This design was run with a modified .lib file in place of the original IHP SG13G2 PDK's. Gate delays, capacitances and power were changed (see the excerpt below), so these are not the results of the original IHP SG13G2. The PDK's .lef, .gds and wire RC files are unchanged.

===== src/rtl/ula_pkg.sv =====
// rtl/ula_pkg.sv - shared encodings for the ULA multicycle control sequencer
package ula_pkg;

    localparam logic [3:0] ULA_AND = 4'b0000;
    localparam logic [3:0] ULA_OR  = 4'b0001;
    localparam logic [3:0] ULA_ADD = 4'b0010;
    localparam logic [3:0] ULA_SUB = 4'b0110;
    localparam logic [3:0] ULA_SLT = 4'b0111;
    localparam logic [3:0] ULA_LUI = 4'b1011;
    localparam logic [3:0] ULA_NOR = 4'b1100;
    localparam logic [3:0] ULA_XOR = 4'b1101;
    localparam logic [3:0] ULA_SLL = 4'b1110;
    localparam logic [3:0] ULA_SRL = 4'b1111;

    localparam logic [5:0] OP_RTYPE = 6'h00;
    localparam logic [5:0] OP_J     = 6'h02;
    localparam logic [5:0] OP_BEQ   = 6'h04;
    localparam logic [5:0] OP_BNE   = 6'h05;
    localparam logic [5:0] OP_ADDI  = 6'h08;
    localparam logic [5:0] OP_SLTI  = 6'h0A;
    localparam logic [5:0] OP_ANDI  = 6'h0C;
    localparam logic [5:0] OP_ORI   = 6'h0D;
    localparam logic [5:0] OP_XORI  = 6'h0E;
    localparam logic [5:0] OP_LUI   = 6'h0F;
    localparam logic [5:0] OP_LW    = 6'h23;
    localparam logic [5:0] OP_SW    = 6'h2B;

    localparam logic [5:0] FN_SLL  = 6'h00;
    localparam logic [5:0] FN_SRL  = 6'h02;
    localparam logic [5:0] FN_ADD  = 6'h20;
    localparam logic [5:0] FN_ADDU = 6'h21;
    localparam logic [5:0] FN_SUB  = 6'h22;
    localparam logic [5:0] FN_SUBU = 6'h23;
    localparam logic [5:0] FN_AND  = 6'h24;
    localparam logic [5:0] FN_OR   = 6'h25;
    localparam logic [5:0] FN_XOR  = 6'h26;
    localparam logic [5:0] FN_NOR  = 6'h27;
    localparam logic [5:0] FN_SLT  = 6'h2A;

    localparam logic [1:0] SRCB_RT     = 2'd0;
    localparam logic [1:0] SRCB_FOUR   = 2'd1;
    localparam logic [1:0] SRCB_IMM    = 2'd2;
    localparam logic [1:0] SRCB_IMM_SH = 2'd3;

    localparam logic [1:0] PCSRC_ULA    = 2'd0;
    localparam logic [1:0] PCSRC_BRANCH = 2'd1;
    localparam logic [1:0] PCSRC_JUMP   = 2'd2;

    typedef enum logic [3:0] {
        S_FETCH, S_DECODE, S_EXEC_R, S_WB_R, S_EXEC_I, S_WB_I,
        S_ADDR, S_MEM_RD, S_WB_MEM, S_MEM_WR, S_BRANCH, S_JUMP
    } state_t;

    typedef enum logic [2:0] {
        CLS_R, CLS_I, CLS_MEM, CLS_BRANCH, CLS_JUMP, CLS_ILLEGAL
    } instr_class_t;

endpackage


===== src/rtl/ula_decoder.sv =====
// rtl/ula_decoder.sv - opcode/funct to ULA operation and instruction class map
module ula_decoder
    import ula_pkg::*;
(
    input  logic [5:0]   opcode,
    input  logic [5:0]   funct,
    output logic [3:0]   ula_op,
    output logic         zero_ext,
    output instr_class_t instr_class,
    output logic         is_load,
    output logic         is_bne
);

    always_comb begin
        ula_op      = ULA_ADD;
        zero_ext    = 1'b0;
        instr_class = CLS_ILLEGAL;
        is_load     = 1'b0;
        is_bne      = 1'b0;
        case (opcode)
            OP_RTYPE: begin
                instr_class = CLS_R;
                case (funct)
                    FN_ADD, FN_ADDU: ula_op = ULA_ADD;
                    FN_SUB, FN_SUBU: ula_op = ULA_SUB;
                    FN_AND:          ula_op = ULA_AND;
                    FN_OR:           ula_op = ULA_OR;
                    FN_XOR:          ula_op = ULA_XOR;
                    FN_NOR:          ula_op = ULA_NOR;
                    FN_SLT:          ula_op = ULA_SLT;
                    FN_SLL:          ula_op = ULA_SLL;
                    FN_SRL:          ula_op = ULA_SRL;
                    default:         instr_class = CLS_ILLEGAL;
                endcase
            end
            OP_J:    instr_class = CLS_JUMP;
            OP_BEQ:  begin instr_class = CLS_BRANCH; ula_op = ULA_SUB; end
            OP_BNE:  begin instr_class = CLS_BRANCH; ula_op = ULA_SUB; is_bne = 1'b1; end
            OP_ADDI: begin instr_class = CLS_I; ula_op = ULA_ADD; end
            OP_SLTI: begin instr_class = CLS_I; ula_op = ULA_SLT; end
            OP_ANDI: begin instr_class = CLS_I; ula_op = ULA_AND; zero_ext = 1'b1; end
            OP_ORI:  begin instr_class = CLS_I; ula_op = ULA_OR;  zero_ext = 1'b1; end
            OP_XORI: begin instr_class = CLS_I; ula_op = ULA_XOR; zero_ext = 1'b1; end
            OP_LUI:  begin instr_class = CLS_I; ula_op = ULA_LUI; end
            OP_LW:   begin instr_class = CLS_MEM; is_load = 1'b1; end
            OP_SW:   instr_class = CLS_MEM;
            default: instr_class = CLS_ILLEGAL;
        endcase
    end

endmodule


===== src/rtl/ula_controle.sv =====
// rtl/ula_controle.sv - multicycle Moore control sequencer for the 32-bit ULA datapath
module ula_controle
    import ula_pkg::*;
(
    input  logic        clk,
    input  logic        rst_n,
    input  logic [31:0] instr,
    input  logic        mem_ready,
    input  logic        Zero_flag,
    output logic [3:0]  ula_op,
    output logic [4:0]  shamt,
    output logic        pc_write,
    output logic [1:0]  pc_src,
    output logic        ir_write,
    output logic        mem_read,
    output logic        mem_write,
    output logic        iord,
    output logic        reg_write,
    output logic        reg_dst,
    output logic        mem_to_reg,
    output logic        alu_src_a,
    output logic [1:0]  alu_src_b,
    output logic        zero_ext,
    output logic        illegal
);

    state_t       state, state_next;
    logic [31:0]  ir;
    logic [3:0]   op_q;
    logic         zext_q, load_q, bne_q;

    logic [3:0]   dec_op;
    logic         dec_zext, dec_load, dec_bne;
    instr_class_t dec_class;

    logic unused_ir_bits;
    assign unused_ir_bits = ^ir[25:11];

    ula_decoder u_decoder (
        .opcode      (ir[31:26]),
        .funct       (ir[5:0]),
        .ula_op      (dec_op),
        .zero_ext    (dec_zext),
        .instr_class (dec_class),
        .is_load     (dec_load),
        .is_bne      (dec_bne)
    );

    always_ff @(posedge clk or negedge rst_n) begin
        if (!rst_n) state <= S_FETCH;
        else        state <= state_next;
    end

    always_ff @(posedge clk or negedge rst_n) begin
        if (!rst_n) begin
            ir     <= '0;
            op_q   <= ULA_ADD;
            zext_q <= 1'b0;
            load_q <= 1'b0;
            bne_q  <= 1'b0;
        end else begin
            if (state == S_FETCH && mem_ready) ir <= instr;
            if (state == S_DECODE) begin
                op_q   <= dec_op;
                zext_q <= dec_zext;
                load_q <= dec_load;
                bne_q  <= dec_bne;
            end
        end
    end

    always_comb begin
        state_next = state;
        case (state)
            S_FETCH:  if (mem_ready) state_next = S_DECODE;
            S_DECODE: begin
                case (dec_class)
                    CLS_R:      state_next = S_EXEC_R;
                    CLS_I:      state_next = S_EXEC_I;
                    CLS_MEM:    state_next = S_ADDR;
                    CLS_BRANCH: state_next = S_BRANCH;
                    CLS_JUMP:   state_next = S_JUMP;
                    default:    state_next = S_FETCH;
                endcase
            end
            S_EXEC_R: state_next = S_WB_R;
            S_EXEC_I: state_next = S_WB_I;
            S_ADDR:   state_next = load_q ? S_MEM_RD : S_MEM_WR;
            S_MEM_RD: if (mem_ready) state_next = S_WB_MEM;
            S_MEM_WR: if (mem_ready) state_next = S_FETCH;
            default:  state_next = S_FETCH;
        endcase
    end

    // Moore outputs from state and latched op; FETCH handshake and branch decision are the only Mealy terms.
    always_comb begin
        ula_op     = op_q;
        shamt      = ir[10:6];
        pc_write   = 1'b0;
        pc_src     = PCSRC_ULA;
        ir_write   = 1'b0;
        mem_read   = 1'b0;
        mem_write  = 1'b0;
        iord       = 1'b0;
        reg_write  = 1'b0;
        reg_dst    = 1'b0;
        mem_to_reg = 1'b0;
        alu_src_a  = 1'b0;
        alu_src_b  = SRCB_RT;
        zero_ext   = 1'b0;
        illegal    = 1'b0;
        case (state)
            S_FETCH: begin
                mem_read  = 1'b1;
                ir_write  = mem_ready;
                pc_write  = mem_ready;
                alu_src_b = SRCB_FOUR;
                ula_op    = ULA_ADD;
            end
            S_DECODE: begin
                alu_src_b = SRCB_IMM_SH;
                ula_op    = ULA_ADD;
                illegal   = (dec_class == CLS_ILLEGAL);
            end
            S_EXEC_R: alu_src_a = 1'b1;
            S_WB_R:   begin reg_write = 1'b1; reg_dst = 1'b1; end
            S_EXEC_I: begin
                alu_src_a = 1'b1;
                alu_src_b = SRCB_IMM;
                zero_ext  = zext_q;
            end
            S_WB_I:   reg_write = 1'b1;
            S_ADDR: begin
                alu_src_a = 1'b1;
                alu_src_b = SRCB_IMM;
                ula_op    = ULA_ADD;
            end
            S_MEM_RD: begin mem_read = 1'b1; iord = 1'b1; end
            S_WB_MEM: begin reg_write = 1'b1; mem_to_reg = 1'b1; end
            S_MEM_WR: begin mem_write = 1'b1; iord = 1'b1; end
            S_BRANCH: begin
                alu_src_a = 1'b1;
                ula_op    = ULA_SUB;
                pc_src    = PCSRC_BRANCH;
                pc_write  = bne_q ? !Zero_flag : Zero_flag;
            end
            S_JUMP:   begin pc_write = 1'b1; pc_src = PCSRC_JUMP; end
            default:  ;
        endcase
        // Enables must vanish the moment reset asserts, not at the next edge.
        if (!rst_n) begin
            pc_write  = 1'b0;
            ir_write  = 1'b0;
            mem_read  = 1'b0;
            mem_write = 1'b0;
            iord      = 1'b0;
            reg_write = 1'b0;
            illegal   = 1'b0;
            ula_op    = ULA_ADD;
        end
    end

endmodule


===== config.mk =====
export PLATFORM = ihp-sg13g2
export DESIGN_NAME = ula_controle
export DESIGN_NICKNAME = d
export VERILOG_FILES = /design/src/rtl/ula_pkg.sv /design/src/rtl/ula_decoder.sv /design/src/rtl/ula_controle.sv
export SDC_FILE = /design/constraint.sdc
export NUM_CORES = 1
export LEC_CHECK = 0
export BUFFER_PORTS_ARGS = -buffer_cell sg13g2_buf_2
export CORE_UTILIZATION = 40
export DETAILED_ROUTE_END_ITERATION = 10
export GPL_ROUTABILITY_DRIVEN = 0
export LIB_FILES = /design/modified/sg13g2_stdcell_typ_1p20V_25C.lib
export MAX_ROUTING_LAYER = Metal4
export PLACE_DENSITY = 0.68
export RECOVER_POWER = 100
export SLEW_MARGIN = 15
export SYNTH_ARGS = -nofsm -noshare
export SYNTH_HDL_FRONTEND = slang
export SYNTH_HIERARCHICAL = 1
export SYNTH_SLANG_ARGS = --single-unit

===== constraint.sdc =====
create_clock -name clk -period 1.95 [get_ports clk]
set_input_delay 0.39 -clock clk [delete_from_list [all_inputs] [get_ports clk]]
set_output_delay 0.39 -clock clk [all_outputs]
set_load 0.01 [all_outputs]

===== ihp-sg13g2_excerpts/config.mk =====
# Excerpt of ihp-sg13g2/config.mk
# A value set with ?= is a default, which the design's own settings replace.
export DONT_USE_CELLS += \
sg13g2_lgcp_1 \
sg13g2_sighold \
sg13g2_slgcp_1 \
sg13g2_dfrbp_2
export IO_PLACER_V ?= Metal2
export IO_PLACER_H ?= Metal3
export CORE_MARGIN ?= 17.5
export PLACE_DENSITY ?= 0.65
export MIN_ROUTING_LAYER    ?= Metal2
export MAX_ROUTING_LAYER    ?= Metal5

===== ihp-sg13g2_excerpts/tech.lef =====
# Excerpt of ihp-sg13g2/lef/sg13g2_tech.lef
LAYER Metal1
  TYPE ROUTING ;
  DIRECTION HORIZONTAL ;
  PITCH 0.42 ;
  WIDTH 0.16 ;
END Metal1
LAYER Metal2
  TYPE ROUTING ;
  DIRECTION VERTICAL ;
  PITCH 0.48 ;
  WIDTH 0.20 ;
END Metal2
LAYER Metal3
  TYPE ROUTING ;
  DIRECTION HORIZONTAL ;
  PITCH 0.42 ;
  WIDTH 0.20 ;
END Metal3
LAYER Metal4
  TYPE ROUTING ;
  DIRECTION VERTICAL ;
  PITCH 0.48 ;
  WIDTH 0.20 ;
END Metal4
LAYER Metal5
  TYPE ROUTING ;
  DIRECTION HORIZONTAL ;
  PITCH 0.42 ;
  WIDTH 0.20 ;
END Metal5
# Excerpt of ihp-sg13g2/lef/sg13g2_stdcell.lef
SITE CoreSite
  CLASS CORE ;
  SIZE 0.48 BY 3.78 ;
END CoreSite

===== ihp-sg13g2_excerpts/setRC.tcl =====
# Excerpt of ihp-sg13g2/setRC.tcl
# kohm/um and pF/um, for estimates until the routed wires are extracted.
set_layer_rc -layer Metal2 -resistance 2.53519E-03 -capacitance 1.69121E-04
set_layer_rc -layer Metal3 -resistance 1.54329E-03 -capacitance 1.82832E-04
set_layer_rc -layer Metal4 -resistance 6.31424E-04 -capacitance 1.66454E-04
set_layer_rc -layer Metal5 -resistance 6.84051E-04 -capacitance 8.57431E-05
set_wire_rc -signal -resistance 2.07259E-03 -capacitance 1.73072E-04
set_wire_rc -clock -resistance 2.48603E-03 -capacitance 1.44812E-04

===== ihp-sg13g2_excerpts/modified/cells.lib =====
/* Modified .lib (not the original IHP SG13G2 values) */
/* An excerpt, not the whole library; the values are the modified ones that the flow read. It holds,
   for a selection of cell families, the type with the most total area after synthesis of the first
   run. Some cells of the worst setup path after synthesis of the first run are included. Some of
   that path's arcs have their delay table, with only the index points near the path's slews and
   loads. The other tables are samples, cut to their first index points. Other cells, attributes and
   tables are omitted. */
/* /design/modified/sg13g2_stdcell_typ_1p20V_25C.lib (modified) */
library (sg13g2_stdcell_typ_1p20V_25C) {
  delay_model : table_lookup;
  capacitive_load_unit (1,pf);
  leakage_power_unit : "1pW";
  time_unit : "1ns";
  voltage_unit : "1V";
  nom_voltage : 1.2;
  power_lut_template (POWER_7x7ds1) {
    variable_1 : input_transition_time;
    variable_2 : total_output_net_capacitance;
  }
  lu_table_template (TIMING_DELAY_7x7ds1) {
    variable_1 : input_net_transition;
    variable_2 : total_output_net_capacitance;
  }
  power_lut_template (passive_POWER_7x1ds1) {
    variable_1 : input_transition_time;
  }
  cell (sg13g2_a21oi_1) {
    area : 9.072;
    cell_leakage_power : 98.4502;
    pin (Y) {
      direction : "output";
      function : "!((A1*A2)+B1)";
      timing () {
        related_pin : "A1";
        timing_sense : negative_unate;
        timing_type : combinational;
        cell_rise (TIMING_DELAY_7x7ds1) {
          index_1 ("0.0186, 0.0966, 0.174");
          index_2 ("0.001, 0.0234, 0.039");
          values ( \
            "0.0609833, 0.232314, 0.349357", \
            "0.0944421, 0.274511, 0.392105", \
            "0.112758, 0.309988, 0.429078" \
          );
        }
      }
    }
    pin (A1) {
      direction : "input";
      capacitance : 0.00449074;
    }
    pin (A2) {
      direction : "input";
      capacitance : 0.00454374;
    }
    pin (B1) {
      direction : "input";
      capacitance : 0.00428865;
    }
  }
  cell (sg13g2_and2_1) {
    area : 9.072;
    cell_leakage_power : 143.114;
    pin (X) {
      direction : "output";
      function : "(A*B)";
      timing () {
        related_pin : "B";
        timing_sense : positive_unate;
        timing_type : combinational;
        cell_rise (TIMING_DELAY_7x7ds1) {
          index_1 ("0.0966, 0.174, 0.3294");
          index_2 ("0.001, 0.0234, 0.039");
          values ( \
            "0.141477, 0.238265, 0.298933", \
            "0.170775, 0.269229, 0.329976", \
            "0.213037, 0.314999, 0.375638" \
          );
        }
      }
    }
    pin (A) {
      direction : "input";
      capacitance : 0.00335618;
    }
    pin (B) {
      direction : "input";
      capacitance : 0.00334768;
    }
  }
  cell (sg13g2_buf_8) {
    area : 23.5872;
    cell_leakage_power : 581.86;
    pin (X) {
      direction : "output";
      function : "A";
      timing () {
        related_pin : "A";
        timing_sense : positive_unate;
        timing_type : combinational;
        cell_rise (TIMING_DELAY_7x7ds1) {
          index_1 ("0.0186, 0.0966");
          index_2 ("0.001, 0.1872");
          values ( \
            "0.0553117, 0.127424", \
            "0.0927417, 0.166018" \
          );
        }
      }
    }
    pin (A) {
      direction : "input";
      capacitance : 0.0103646;
    }
  }
  cell (sg13g2_dfrbpq_1) {
    area : 48.9888;
    cell_leakage_power : 342.046;
    pin (Q) {
      direction : "output";
      function : "IQ";
      timing () {
        related_pin : "CLK";
        timing_sense : non_unate;
        timing_type : rising_edge;
        cell_fall (TIMING_DELAY_7x7ds1) {
          index_1 ("0.0186, 0.0966");
          index_2 ("0.0234, 0.039");
          values ( \
            "0.192389, 0.224233", \
            "0.227105, 0.259075" \
          );
        }
      }
    }
    pin (CLK) {
      direction : "input";
      capacitance : 0.00301895;
      internal_power () {
        rise_power (passive_POWER_7x1ds1) {
          index_1 ("0.0186, 0.0966, 0.174");
          values ( \
            "0.00994212, 0.00959445, 0.00961821" \
          );
        }
      }
    }
    pin (D) {
      direction : "input";
      capacitance : 0.00154739;
    }
    pin (RESET_B) {
      direction : "input";
      capacitance : 0.00554446;
    }
    ff (IQ,IQN) {
      clear : "RESET_B'";
      clocked_on : "CLK";
      next_state : "D";
    }
  }
  cell (sg13g2_inv_1) {
    area : 5.4432;
    cell_leakage_power : 40.322;
    pin (Y) {
      direction : "output";
      function : "!(A)";
      timing () {
        related_pin : "A";
        timing_sense : negative_unate;
        timing_type : combinational;
        cell_rise (TIMING_DELAY_7x7ds1) {
          index_1 ("0.0186, 0.0966");
          index_2 ("0.001, 0.0234");
          values ( \
            "0.0259115, 0.10697", \
            "0.0501901, 0.160498" \
          );
        }
      }
    }
    pin (A) {
      direction : "input";
      capacitance : 0.00344094;
    }
  }
  cell (sg13g2_mux2_1) {
    area : 18.144;
    cell_leakage_power : 169.974;
    pin (X) {
      direction : "output";
      function : "(!S*A0)+(S*A1)";
      timing () {
        related_pin : "A0";
        timing_sense : positive_unate;
        timing_type : combinational;
        cell_rise (TIMING_DELAY_7x7ds1) {
          index_1 ("0.0186, 0.0966");
          index_2 ("0.001, 0.0234, 0.039");
          values ( \
            "0.0909821, 0.172309, 0.223429", \
            "0.13188, 0.213591, 0.264821" \
          );
        }
      }
      internal_power () {
        related_pin : "S";
        rise_power (POWER_7x7ds1) {
          index_1 ("0.0186, 0.0966");
          index_2 ("0.001, 0.0234");
          values ( \
            "0.015249, 0.0158884", \
            "0.0150955, 0.0157025" \
          );
        }
      }
    }
    pin (A0) {
      direction : "input";
      capacitance : 0.00325324;
    }
    pin (A1) {
      direction : "input";
      capacitance : 0.00337499;
    }
    pin (S) {
      direction : "input";
      capacitance : 0.00590886;
    }
  }
  cell (sg13g2_nand2_1) {
    area : 7.2576;
    cell_leakage_power : 80.4331;
    pin (Y) {
      direction : "output";
      function : "!(A*B)";
    }
    pin (A) {
      direction : "input";
      capacitance : 0.00317452;
    }
    pin (B) {
      direction : "input";
      capacitance : 0.00327593;
    }
  }
  cell (sg13g2_nand3b_1) {
    area : 12.7008;
    pin (Y) {
      direction : "output";
      function : "!(!A_N*B*C)";
      timing () {
        related_pin : "C";
        timing_sense : negative_unate;
        timing_type : combinational;
        cell_fall (TIMING_DELAY_7x7ds1) {
          index_1 ("0.0186, 0.0966, 0.174");
          index_2 ("0.001, 0.0234");
          values ( \
            "0.0584277, 0.190422", \
            "0.082665, 0.220142", \
            "0.0988721, 0.245437" \
          );
        }
      }
    }
    pin (A_N) {
      direction : "input";
      capacitance : 0.00244482;
    }
    pin (B) {
      direction : "input";
      capacitance : 0.0032704;
    }
    pin (C) {
      direction : "input";
      capacitance : 0.00328882;
    }
  }
  cell (sg13g2_nor3_1) {
    area : 9.072;
    cell_leakage_power : 50.3946;
    pin (Y) {
      direction : "output";
      function : "!(A+B+C)";
      timing () {
        related_pin : "C";
        timing_sense : negative_unate;
        timing_type : combinational;
        cell_rise (TIMING_DELAY_7x7ds1) {
          index_1 ("0.0966, 0.174, 0.3294");
          index_2 ("0.001, 0.0234");
          values ( \
            "0.105505, 0.376622", \
            "0.127245, 0.416654", \
            "0.157648, 0.495609" \
          );
        }
      }
    }
    pin (A) {
      direction : "input";
      capacitance : 0.00349274;
    }
    pin (B) {
      direction : "input";
      capacitance : 0.00350582;
    }
    pin (C) {
      direction : "input";
      capacitance : 0.00336256;
    }
  }
  cell (sg13g2_nor4_2) {
    area : 21.7728;
    pin (Y) {
      direction : "output";
      function : "!(A+B+C+D)";
      timing () {
        related_pin : "B";
        timing_sense : negative_unate;
        timing_type : combinational;
        cell_rise (TIMING_DELAY_7x7ds1) {
          index_1 ("0.0966, 0.174, 0.3294");
          index_2 ("0.001, 0.0468");
          values ( \
            "0.173939, 0.538439", \
            "0.195735, 0.566467", \
            "0.225766, 0.619617" \
          );
        }
      }
    }
    pin (A) {
      direction : "input";
      capacitance : 0.0066803;
    }
    pin (B) {
      direction : "input";
      capacitance : 0.00663191;
    }
    pin (C) {
      direction : "input";
      capacitance : 0.00657959;
    }
    pin (D) {
      direction : "input";
      capacitance : 0.00641941;
    }
  }
  cell (sg13g2_o21ai_1) {
    area : 9.072;
    cell_leakage_power : 116.509;
    pin (Y) {
      direction : "output";
      function : "!((A1+A2)*B1)";
      timing () {
        related_pin : "A1";
        timing_sense : negative_unate;
        timing_type : combinational;
        cell_rise (TIMING_DELAY_7x7ds1) {
          index_1 ("0.0186, 0.0966");
          index_2 ("0.001, 0.0234");
          values ( \
            "0.0882308, 0.295188", \
            "0.12586, 0.337962" \
          );
        }
      }
      internal_power () {
        related_pin : "B1";
        rise_power (POWER_7x7ds1) {
          index_1 ("0.0186, 0.0966");
          index_2 ("0.001, 0.0234");
          values ( \
            "0.00167436, 0.0021821", \
            "0.00152273, 0.00194875" \
          );
        }
      }
    }
    pin (A1) {
      direction : "input";
      capacitance : 0.00337155;
    }
    pin (A2) {
      direction : "input";
      capacitance : 0.0033406;
    }
    pin (B1) {
      direction : "input";
      capacitance : 0.00320963;
    }
  }
  cell (sg13g2_or2_1) {
    area : 9.072;
    cell_leakage_power : 73.5328;
    pin (X) {
      direction : "output";
      function : "(A+B)";
      timing () {
        related_pin : "A";
        timing_sense : positive_unate;
        timing_type : combinational;
        cell_rise (TIMING_DELAY_7x7ds1) {
          index_1 ("0.0186, 0.0966, 0.174");
          index_2 ("0.001, 0.0234, 0.039");
          values ( \
            "0.0450934, 0.0978728, 0.132619", \
            "0.0748243, 0.128022, 0.162811", \
            "0.0939976, 0.147891, 0.182647" \
          );
        }
      }
    }
    pin (A) {
      direction : "input";
      capacitance : 0.00259219;
    }
    pin (B) {
      direction : "input";
      capacitance : 0.00241198;
    }
  }
  cell (sg13g2_xnor2_1) {
    area : 14.5152;
    cell_leakage_power : 198.662;
    pin (Y) {
      direction : "output";
      function : "!(A^B)";
      timing () {
        related_pin : "A";
        timing_sense : non_unate;
        timing_type : combinational;
        cell_rise (TIMING_DELAY_7x7ds1) {
          index_1 ("0.0186, 0.0966");
          index_2 ("0.001, 0.0234");
          values ( \
            "0.0484125, 0.165909", \
            "0.0729246, 0.194539" \
          );
        }
      }
    }
    pin (A) {
      direction : "input";
      capacitance : 0.00730833;
    }
    pin (B) {
      direction : "input";
      capacitance : 0.0066148;
    }
  }
}

The following results are with the modified .lib, not the original.
# Yosys cells after proc, flatten, opt, wreduce, memory -nomap -nowiden
# Cells that the tools add are included.
# op_classes
eq_ne	40
muxes	36
n_reduce_logical	19
# ops
operator	count
6-bit == test (second input constant)	11
4-bit one-hot mux with 7 select lines	2
6-bit by 4-bit == test with 1-bit output (second input constant)	6
4-bit one-hot mux with 8 select lines	1
1-bit two-way mux	21
4-bit two-way mux	5
4-bit one-hot mux with 5 select lines	1
4-bit by 3-bit == test with 1-bit output (second input constant)	4
4-bit == test (second input constant)	4
3-bit one-hot mux with 5 select lines	1
6-bit by 2-bit == test with 1-bit output (second input constant)	2
6-bit by 3-bit == test with 1-bit output (second input constant)	2
6-bit zero test	2
2-bit OR reduction	6
11-bit OR reduction	1
3-bit OR reduction	3
4-bit by 2-bit == test with 1-bit output (second input constant)	2
4-bit one-hot mux with 2 select lines	1
3-bit by 2-bit == test with 1-bit output (second input constant)	2
3-bit == test (second input constant)	2
2-bit != test (second input constant)	3
2-bit one-hot mux with 3 select lines	1
6-bit OR reduction	1
4-bit by 1-bit == test with 1-bit output (second input constant)	1
other kinds (10)	10
# totals
reg_bits	43
output_inout_bits	24
elab_cells	101

# Longest topological paths before layout
# Gate-level depths: netlist of the first run.
# depth
depth_word	7
depth_mapped	8

# By module
# Netlist of the first run, hierarchy kept.
# modules_own_cells
module	n_inst	cells_each	area_each_um2	seq_area_each_um2
ula_controle	1	147	2766.9	1371.7
ula_decoder	1	57	540.7	0.0

# Worst setup path before layout of the first run
# Ideal clock, no wire load.
# synth_timing
kind	reg-to-output
from	register ir[29]
to	output port illegal
arrival_ns	1.224
t_required_ns	1.560
slack_ns	0.336
path_stages_with_launch	7
path_cell_list	dfrbpq_1 > nor4_2 > and2_1 > nand3b_1 > nand2_1 > nand4_1 > nor3_1
# synth_via
elab_chain_cells	6
# synth_rtl
item	line_no	rtl
from (decl)	ula_controle.sv:28	logic [31:0] ir;
from (signal assigned)	ula_controle.sv:62	if (state == S_FETCH && mem_ready) ir <= instr;
6-bit by 4-bit == test with 1-bit output, or another cell as far along	ula_decoder.sv:20	case (opcode)
6-bit OR reduction (no line) / 2-bit OR reduction (equally long branches)	--	
3-bit one-hot mux with 5 select lines (*)	ula_decoder.sv:20	
named net dec_class[2]	ula_controle.sv:34	instr_class_t dec_class;
3-bit == test (*)	ula_controle.sv:123	illegal = (dec_class == CLS_ILLEGAL);
1-bit two-way mux (*)	ula_controle.sv:112	case (state)
1-bit two-way mux (*)	ula_controle.sv:151	if (!rst_n) begin
to (decl)	ula_controle.sv:24	output logic illegal
# The timed path passes the listed nets; every way through them passes the cells marked *.

# Worst setup path after layout of the first run
# layout_timing
from	register ir[28]
to	output port illegal
# Same word-level chain as after synthesis.

# Cells and area after synthesis of the first run, for the excerpt's cell types
# synth_cell_usage
lib_cell	count	area_um2
dfrbpq_1	28	1371.7
mux2_1	28	508.0
o21ai_1	15	136.1
and2_1	12	108.9
a21oi_1	11	99.8
nor3_1	11	99.8
nand2_1	10	72.6
buf_8	3	70.8
xnor2_1	4	58.1
nand3b_1	4	50.8
or2_1	5	45.4
inv_1	7	38.1
nor4_2	1	21.8
other types (18)	65	625.9
all cells	204	3307.6

# Slew, load and delay along the worst setup path after synthesis of the first run
# Ideal clock, no wire load.
# synth_launch
kind	reg-to-output
launch_clock_arrival_ns	0.0000
# synth_arcs
lib_cell	pins	edge_in_out	input_transition_ns	load_cap_pF	arc_delay_ns	out_arrival_ns
dfrbpq_1	CLK->Q	rise->fall	0.0000	0.0367	0.2112	0.2112
nor4_2	B->Y	fall->rise	0.1087	0.0127	0.2707	0.4818
and2_1	B->X	rise->rise	0.2266	0.0068	0.2111	0.6930
nand3b_1	C->Y	rise->fall	0.0642	0.0063	0.1043	0.7973
nand2_1	A->Y	fall->rise	0.0880	0.0147	0.0897	0.8870
nand4_1	A->Y	rise->fall	0.0770	0.0064	0.1178	1.0047
nor3_1	C->Y	fall->rise	0.1107	0.0100	0.2198	1.2244
# synth_capture
arrival_ns	1.2244
t_required_ns	1.5600
slack_ns	0.3356

The following results are with the modified .lib, not the original.
==> flow_metrics.py, run 1 <==
metrics = {
    "outcome": {
        "status": "finished, final reports clean",
    },
    "floorplan": {
        "coreArea_um2": 7850,
        "io_pins": 60,
        "rows": 23,
        "initial_core_util": 0.422,
        "die_area_um2": 15900,
        "die_y_um": 126,
        "n_tap_cell": 0,
        "die_w_um": 126,
    },
    "synthesis": {
        "synth_area_leader_cell": "dfrbpq_1",
        "mappedNetlistArea_um2": 3310,
        "netlist_instances": 204,
        "ys_warn_count": 4,
        "yosys-top-cells-area": "dfrbpq_1 41%, mux2_1 15%, o21ai_1 4.1%",
        "synth_cell_types": 31,
        "seq_area_frac_synth": 0.415,
        "yosysTopAreaCellShare": 0.415,
        "syn-num-nets": 240,
        "syn_area_per_cell_um2": 16.2,
        "yosys_register_bits": 28,
    },
    "setup_path": {
        "cp_slowest_cell": "nor4_2",
        "cpPeakStageDelay_ns": 0.23,
        "regToRegEndpoint": "state[3]",
        "cp-end-kind": "output pin",
        "critPathArrivalTime_ns": 1.49,
        "r2r_start": "ir[27]",
        "required_ns": 1.56,
        "reg2regPathDepth": 10,
        "worstSetupPathType": "flip-flop to output pin",
        "rrSetupSlack_ns": 0.25,
        "crit_chain": "nor4_2 -> and2_1 -> nand3b_1 -> nand2_2 -> nand4_1 -> nor3_2 -> buf_2",
        "critical_path.max_fanout": 4,
        "cp-start-kind": "flip-flop",
    },
    "clock_network": {
        "cts.sinks": 28,
        "cts_hold_buf": 0,
        "clock-root-buffer": "buf_4",
        "clock_path_buffers": 2,
        "cts_tree": "done",
        "clkLatencyLatePin_ns": 0.20,
        "path_clk_slew_ns": 0.05,
        "htree_levels": 2,
        "cts_buffers": 5,
    },
    "route": {
        "drcViolationCount": 0,
        "wire_per_inst_um": 22.6,
        "first_iter_violations": 88,
        "drtPass1Iterations": 4,
        "vias": 1552,
        "totalWireLength_um": 6110,
        "wl_metal2_um": 3200,
        "wl_metal4_um": 39,
        "viasPerCell": 5.75,
        "route.metal3.wl_um": 2870,
        "drtAntennaViolNets": 0,
    },
    "worst_hold_path": {
        "holdPathEnd": "op_q[1]",
        "worstHoldStart": "op_q[1]",
        "hp-class": "flip-flop to flip-flop",
        "hold_depth": 2,
    },
    "run": {
        "max_cap_viol_count": 0,
    },
    "cells_and_area": {
        "final_cell_mix": "44 x buf_2, 30 x buf_1, 28 x mux2_1",
        "area_growth_pct": 16.5,
        "nNetsFinal": 308,
        "final_common_cell": "buf_2",
        "fillers": 481,
        "stdcell_count": 270,
        "drive_gt1_frac": 0.230,
        "antenna_cells": 0,
    },
    "sta": {
        "period_needed_ns": 1.88,
        "fmax_mhz": 533,
        "drv_fanout": 0,
        "rsz0062_at_grt": "true",
        "finalMaxSlewViolations": 0,
        "skew_ns": 0.00152,
        "tns_ns": 0,
        "slew_headroom": 0.871,
        "fin_crit_sh": 0.962,
        "fin_ws_ns": 0.0735,
        "worstMarginPinSlew_ns": 0.322,
        "hold_viol": 0,
        "setup_violations": 0,
    },
    "place": {
        "post-place-ws_ns": 0.221,
        "dp_hpwl_um": 4960,
        "dp_cells": 260,
        "port_buffers": 44,
    },
    "global_routing": {
        "grt_pass1_wl_um": 9780,
        "grt_max_degree": 9,
        "track_usage": 0.0763,
        "antenna_found_initial": 0,
        "grt_overflow_total": 0,
        "grt_pass1_vias": 1619,
    },
    "power_and_ir_drop": {
        "power_mw": 2.97,
        "ir_drop_mv": 9.11,
        "p_leak_nw": 178,
        "power.density_nw_per_um2": 771,
    },
}
==> power breakdown <==
| part | switching (mW) | internal, mW | total [mW] |
|---|---|---|---|
| combinational | 0.645 | 0.908 | 1.55 |
| clock | 0.116 | 0.102 | 0.218 |
| sequential | 0.169 | 1.03 | 1.20 |
| total | 0.929 | 2.04 | 2.97 |
==> stage by stage <==
stage | utilization | area [um2] | hold slack (ns)
2_1_floorplan | - | 3310 | 0.261
3_3_place_gp | 0.474 | 3720 | 0.276
3_5_place_dp | 0.474 | 3720 | 0.279
4_1_cts | 0.484 | 3790 | 0.291
5_1_grt | 0.491 | 3850 | 0.302
6_report | 0.491 | 3850 | 0.289
==> repair_timing <==
item                       in CTS  in global routing
setup endpoints to repair       0                  1
gates resized for setup         0                  6
setup buffers                   0                  5
==> worst max path at each step <==
stage,from,to,slack [ns],depth (start not counted)
floorplan,ir[29],illegal,0.34,6
global placement,ir[29],illegal,0.21,7
detailed placement,ir[28],state[3],0.22,9
CTS,ir[29],illegal,0.007,7
global route,ir[28],illegal,-0.04,7
finish,ir[28],illegal,0.07,7
==> critical path: cells and delay by family (launching register included) <==
family / cells / cell delay (ns)
DFF: 1 / 0.18
and+or+nand+nor: 6 / 0.99
buffers and inverters: 1 / 0.11
==> synth_stat cells (all sizes together) <==
library cell,number
a21o,2
a21oi,11
a22oi,2
and2,12
and3,4
and4,1
buf,13
dfrbpq,28
inv,8
mux2,28
nand2,11
nand2b,8
nand3,8
nand3b,4
nand4,2
nor2,15
nor2b,9
nor3,11
nor4,1
o21ai,15
or2,5
or3,1
xnor2,4
xor2,1
==> registers in the layout, indices dropped and copies added (netlist names) <==
register / cells
bne_q: 1
ir: 17
load_q: 1
op_q: 4
state: 4
zext_q: 1
==> layer usage <==
| metal | part of all wire | up-vias | GRT usage |
|---|---|---|---|
| Metal5 | 0 | - | - |
| Metal1 | - | 849 | - |
| Metal3 | 0.47 | 9 | 0.0920 |
| Metal4 | 0.0064 | 0 | 0 |
| Metal2 | 0.52 | 694 | 0.132 |
==> cell type report <==
cell class | count | area [um2] | share of cell area
multi-input combinational | 155 | 1740 | 0.452
sequential | 28 | 1380 | 0.358
timing repair buffer | 74 | 617 | 0.160
clock buffer | 5 | 72.6 | 0.0188
inverter | 8 | 45.4 | 0.0118
==> cells by family after synthesis <==
| family | Yosys count | share of synthesized area |
|---|---|---|
| AO/OA/AOI/OAI | 30 | 0.0856 |
| buffers and inverters | 21 | 0.0642 |
| AND/OR/NAND/NOR | 92 | 0.260 |
| XOR/XNOR | 5 | 0.0219 |
| flip-flops | 28 | 0.415 |
| multiplexers | 28 | 0.154 |
No activity file was read; power rests on OpenSTA's default activity.
==> run 2: changes to the inputs <==
Settings changed: BUFFER_PORTS_ARGS -buffer_cell sg13g2_buf_2 to unset, DONT_BUFFER_PORTS set to 1, GPL_ROUTABILITY_DRIVEN 0 to unset, PLACE_DENSITY 0.68 to 0.59, SYNTH_HIERARCHICAL 1 to unset.
The following results are with the modified .lib, not the original.
==> run 2 against run 1 <==
  * Power shrank 12%
  * Global-route usage grew 0.17 points
  * First-iteration DRC count shrank 23%
  * Critical endpoint unchanged
  * Setup slack gained 0.11 ns
  * Clock power grew 5%
  * Sequential power is essentially flat
  * Core utilization shrank 6.5 points
  * Critical path depth shrank 1
  * Fmax grew 6.1%
==> flow_metrics.py, run 2 <==
metrics = {
    "setup_path": {
        "cp-start-kind": "flip-flop",
        "required_ns": 1.56,
        "crit_buf_inv": 2,
        "reg2regPathDepth": 7,
        "rrSetupSlack_ns": 0.34,
        "r2r_start": "state[3]",
        "critical_path.max_fanout": 7,
        "regToRegEndpoint": "state[1]",
        "cpPeakStageDelay_ns": 0.27,
        "cp-end-kind": "output pin",
        "crit_chain": "buf_2 -> nor2b_2 -> and2_2 -> nand3_1 -> nor3_1 -> buf_1",
        "cp_slowest_cell": "and2_2",
        "worstSetupPathType": "flip-flop to output pin",
        "critPathTopFamily": "simple AND/OR/NAND/NOR gates",
        "critPathArrivalTime_ns": 1.38,
    },
    "global_routing": {
        "grtUsagemetal3": 0.0945,
        "grt_max_degree": 33,
        "grt.metal2_usage": 0.134,
        "track_usage": 0.0780,
        "grt.busiest_layer": "Metal2",
        "grt_pass1_vias": 1563,
        "grt_pass1_wl_um": 9730,
        "grt_overflow_total": 0,
        "antenna_found_initial": 0,
        "grt_use_metal4": 0,
    },
    "cells_and_area": {
        "fillers": 494,
        "drive_gt1_frac": 0.0446,
        "nNetsFinal": 262,
        "stdcell_count": 224,
        "area_growth_pct": 2.29,
        "antenna_cells": 0,
        "largest-register": "ir",
        "final_cell_mix": "28 x dfrbpq_1, 21 x nand2_1, 20 x a21oi_1",
        "top_regs": "ir (17), op_q (4), state (4)",
        "final_common_cell": "dfrbpq_1",
        "largest_reg_flops": 17,
    },
    "route": {
        "vias": 1506,
        "totalWireLength_um": 6190,
        "first_iter_violations": 68,
        "drtPass1Iterations": 4,
        "viasPerCell": 6.72,
        "drtAntennaViolNets": 0,
        "wire_per_inst_um": 27.6,
        "drcViolationCount": 0,
    },
    "synthesis": {
        "synth_area_leader_cell": "dfrbpq_1",
        "syn_area_per_cell_um2": 15.1,
        "yosys_register_bits": 28,
        "netlist_instances": 215,
        "syn-num-nets": 251,
        "ys_warn_count": 1,
        "yosysTopAreaCellShare": 0.423,
        "synth_ff_type": "dfrbpq_1",
        "post-synth-top-count-cell": "dfrbpq_1",
        "synthTopCellsByCount": "28 x dfrbpq_1, 21 x nand2_1, 20 x a21oi_1, 19 x nor2_1, 18 x mux2_1",
        "seq_area_frac_synth": 0.423,
        "synth_cell_types": 29,
        "mappedNetlistArea_um2": 3250,
        "yosys-top-cells-area": "dfrbpq_1 42%, mux2_1 10%, a21oi_1 5.6%",
    },
    "place": {
        "port_buffers": 0,
        "dp_hpwl_um": 4800,
        "dp_cells": 219,
        "gp_congestion": 0.592,
    },
    "sta": {
        "setup_violations": 0,
        "drv_fanout": 0,
        "fin_crit_sh": 0.907,
        "fmax_mhz": 565,
        "whs_ns": 0.280,
        "period_needed_ns": 1.77,
        "rsz0062_at_grt": "false",
        "tns_ns": 0,
        "slew_headroom": 0.845,
        "skew_ns": 0.00543,
        "hold_viol": 0,
        "finalMaxSlewViolations": 0,
        "worstMarginPinSlew_ns": 0.389,
    },
    "clock_network": {
        "htree_levels": 2,
        "path_clk_slew_ns": 0.05,
        "postCtsSetupBuffers": 0,
        "clkLatencyLatePin_ns": 0.20,
        "clock_path_buffers": 2,
        "cts_tree": "done",
        "cts_buffers": 5,
        "cts.sinks": 28,
        "clock-root-buffer": "buf_4",
    },
    "floorplan": {
        "die_area_um2": 15600,
        "io_pins": 60,
        "n_tap_cell": 0,
        "initial_core_util": 0.416,
        "die_y_um": 125,
        "rows": 23,
        "coreArea_um2": 7800,
        "die_w_um": 125,
    },
    "run": {
        "max_cap_viol_count": 0,
    },
    "worst_hold_path": {
        "hp-class": "input pin to asynchronous set/reset pin",
    },
    "power_and_ir_drop": {
        "ir_drop_mv": 6.46,
        "power.density_nw_per_um2": 788,
        "p_leak_nw": 193,
    },
    "outcome": {
        "status": "finished, final reports clean",
    },
}
run 2: cells by family (layout without fill, tap and decap cells):
group / Yosys count / in the layout / share of synthesized area
simple gates: 97 / 97 / 0.270
compound gates: 45 / 45 / 0.138
flops: 28 / 28 / 0.423
buf+inv: 25 / 34 / 0.0598
mux: 18 / 18 / 0.101
xor+xnor: 2 / 2 / 0.00894
run 2: how the worst max path moves through the flow:
| stage | from | endpoint | slack, ns | cells after the start |
|---|---|---|---|---|
| floorplan | state[1] | pc_write | 0.57 | 5 |
| global placement | ir[29] | illegal | 0.30 | 5 |
| detailed placement | ir[29] | illegal | 0.29 | 5 |
| CTS | ir[29] | illegal | 0.05 | 5 |
| global route | state[1] | pc_write | 0.06 | 5 |
| finish | state[1] | illegal | 0.18 | 6 |
run 2: repair_timing:
action / CTS / global route
endpoints found under the setup margin: 0 / 1
hold buffers: 0 / 0
gates resized for setup: 0 / 1
run 2: worst register-to-register path: stages (launching register included):
cell and delay [ns]:
dfrbpq_1 0.25, buf_1 0.20, buf_1 0.18, nor2b_1 0.22
a221oi_1 0.16, nor2_1 0.16, a221oi_1 0.10, a221oi_1 0.19
run 2: cell type report:
cell class                 count  area [um2]  share of cell area
timing repair buffer          20         147              0.0443
inverter                       9        49.0              0.0148
multi-input combinational    162        1680               0.506
clock buffer                   5        72.6              0.0219
sequential                    28        1370               0.413
run 2: per-layer routing:
| layer | routed length (um) | up-vias |
|---|---|---|
| Metal1 | - | 793 |
| Metal2 | 3000 | 695 |
| Metal3 | 3100 | 18 |
| Metal4 | 86 | 0 |
| Metal5 | 0 | - |
run 2: metrics by stage:
step	power, mW	setup WS (ns)	utilization	area (um2)
2_1_floorplan	2.20	0.569	-	3250
3_3_place_gp	2.40	0.301	0.416	3250
3_5_place_dp	2.41	0.293	0.416	3250
4_1_cts	2.64	0.0536	0.425	3320
5_1_grt	2.79	0.0629	0.425	3320
6_report	2.62	0.181	0.425	3320
run 2: power breakdown:
group | switching, mW | total [mW] | internal, mW
Combinational | 0.565 | 1.16 | 0.592
Sequential | 0.213 | 1.23 | 1.02
Clock | 0.125 | 0.228 | 0.103
==> run 3: changes to the inputs <==
Settings changed: BUFFER_PORTS_ARGS set to -buffer_cell sg13g2_buf_2, DONT_BUFFER_PORTS 1 to unset, PLACE_DENSITY 0.59 to 0.71.
Clock period 1.95 ns to 1.4 ns, I/O delays scaled along.
The following results are with the modified .lib, not the original.
==> run 3 against run 2 <==
  * The run now ends with negative setup slack unresolved
  * Register-to-register slack lost 0.34 ns
  * Design area grew 35%
  * Critical path type unchanged
  * Core utilization grew 15 points
  * Largest cell class unchanged
  * Critical endpoint unchanged
  * Clock power grew 35%
  * Global-route usage grew 1.1 points
  * Clock skew is essentially flat
  * Cell count grew 46%
  * Routed wire length grew 23%
  * Combinational power grew 120%
  * Critical path depth shrank 1
  * Non-clock buffer count grew 103
==> flow_metrics.py, run 3 (synthesized netlist as in run 2, its figures left out) <==
metrics = {
    "outcome": {
        "status": "finished with violations",
        "violations": "negative setup slack",
    },
    "place": {
        "dp_hpwl_um": 5400,
        "dp_cells": 291,
        "post-place-ws_ns": -0.0253,
        "gp_congestion": 0.587,
        "port_buffers": 44,
    },
    "cells_and_area": {
        "stdcell_count": 327,
        "drive_gt1_frac": 0.343,
        "fin_util": 0.576,
        "antenna_cells": 0,
        "nNetsFinal": 365,
        "final_common_cell": "buf_1",
        "fillers": 465,
        "largest_reg_flops": 17,
        "largest-register": "ir",
        "final_cell_mix": "62 x buf_1, 52 x buf_2, 22 x dfrbpq_1",
        "top_regs": "ir (17), op_q (4), state (4)",
        "area_growth_pct": 38.5,
    },
    "setup_path": {
        "critical_path.max_fanout": 2,
        "required_ns": 1.12,
        "reg2regPathDepth": 13,
        "worstSetupPathType": "flip-flop to output pin",
        "cp-end-kind": "output pin",
        "critPathArrivalTime_ns": 1.26,
        "cp-start-kind": "flip-flop",
    },
    "power_and_ir_drop": {
        "pwr-share-comb": 0.573,
        "power.density_nw_per_um2": 1000,
        "p_clk_frac": 0.068,
        "ir_drop_mv": 8.96,
        "seqPwrFrac": 0.359,
        "p_int_mw": 2.93,
        "swShare": 0.350,
        "p_sw_mw": 1.58,
        "power_mw": 4.51,
        "p_leak_nw": 156,
    },
    "sta": {
        "setup_violations": 4,
        "slew_headroom": 0.885,
        "worstMarginPinSlew_ns": 0.289,
        "drv_fanout": 0,
        "period_needed_ns": 1.54,
        "skew_ns": 0.00525,
        "fin_ws_ns": -0.136,
        "whs_ns": 0.287,
        "finalMaxSlewViolations": 0,
        "fin_crit_sh": 1.10,
        "rsz0062_at_grt": "true",
        "hold_viol": 0,
        "fmax_mhz": 651,
    },
    "floorplan": {
        "coreArea_um2": 7800,
        "io_pins": 60,
        "die_area_um2": 15600,
        "rows": 23,
        "n_tap_cell": 0,
        "die_w_um": 125,
        "die_y_um": 125,
        "initial_core_util": 0.416,
    },
    "route": {
        "drcViolationCount": 0,
        "drtAntennaViolNets": 0,
        "vias": 1899,
        "wl_metal4_um": 402,
        "viasPerCell": 5.81,
        "first_iter_violations": 108,
        "wl_metal2_um": 3860,
        "route.metal3.wl_um": 3320,
        "wire_per_inst_um": 23.2,
        "totalWireLength_um": 7590,
        "drtPass1Iterations": 4,
    },
    "global_routing": {
        "grt_overflow_total": 0,
        "grt_pass1_vias": 1940,
        "track_usage": 0.0889,
        "grt_max_degree": 9,
        "antenna_found_initial": 0,
        "grt_pass1_wl_um": 11400,
    },
    "clock_network": {
        "cts_hold_buf": 0,
        "clock_path_buffers": 2,
        "clkLatencyLatePin_ns": 0.20,
        "htree_levels": 2,
        "cts_tree": "done",
        "cts.sinks": 28,
        "cts_buffers": 5,
        "path_clk_slew_ns": 0.05,
        "clock-root-buffer": "buf_4",
    },
    "run": {
        "max_cap_viol_count": 0,
    },
    "worst_hold_path": {
        "hold_depth": 2,
        "hp-class": "input pin to flip-flop",
    },
}
[run 3: cell types whose count changed in the layout (fill, tap and decap cells not counted), sizes merged]
cell and delta:
buf +103
[run 3: metrics by stage]
| step | cell area [um2] | setup TNS, ns |
|---|---|---|
| finish | 4490 | -0.304 |
| global route | 4490 | -1.93 |
| CTS | 4210 | -0.0599 |
| detailed placement | 3860 | -0.0253 |
| global placement | 3860 | -0.00590 |
| floorplan | 3250 | 0 |
[run 3: worst max-delay path: stages (launching register included)]
cell	delay, ns
dfrbpq_1	0.17
or4_1	0.19
nor4_2	0.25
nor4_2	0.15
nor3_2	0.18
buf_2	0.13
[run 3: cell type report]
class / instances / area [um2] / share of cell area
clock buffer: 5 / 72.6 / 0.0161
inverter: 9 / 61.7 / 0.0137
multi-input combinational: 162 / 1860 / 0.414
sequential: 28 / 1380 / 0.308
timing repair buffer: 123 / 1120 / 0.248
[run 3: worst paths after layout]
kind / slack (ns) / end / startpoint
setup / recovery: -0.14 / illegal / ir[29]
hold / removal: 0.29 / ir[10] / instr[10]
setup reg to reg: 0 / state[3] / ir[27]
hold reg to reg: 0.30 / zext_q / zext_q
max in group asynchronous: 0.60 / ir[9] / rst_n
min in group asynchronous: 0.46 / ir[2] / rst_n
[run 3: metal layers]
metal / share of wire / GRT usage
Metal2: 0.51 / 0.156
Metal4: 0.053 / 0
Metal5: 0 / -
Metal3: 0.44 / 0.105
[run 3: power groups by stage]
stage	clock, mW	combinational [mW]	sequential, mW
after detailed placement	0	2.05	1.62
final	0.307	2.59	1.62
after global routing	0.343	2.79	1.65
after floorplan	0	1.46	1.61
after CTS	0.317	2.29	1.62
after global placement	0	2.02	1.61
[run 3: repair_timing]
action                                  4_1_cts  5_1_grt
setup buffers                                17       14
resized for setup                            34       42
endpoints found under the setup margin       11       23
pin swaps                                    13       22
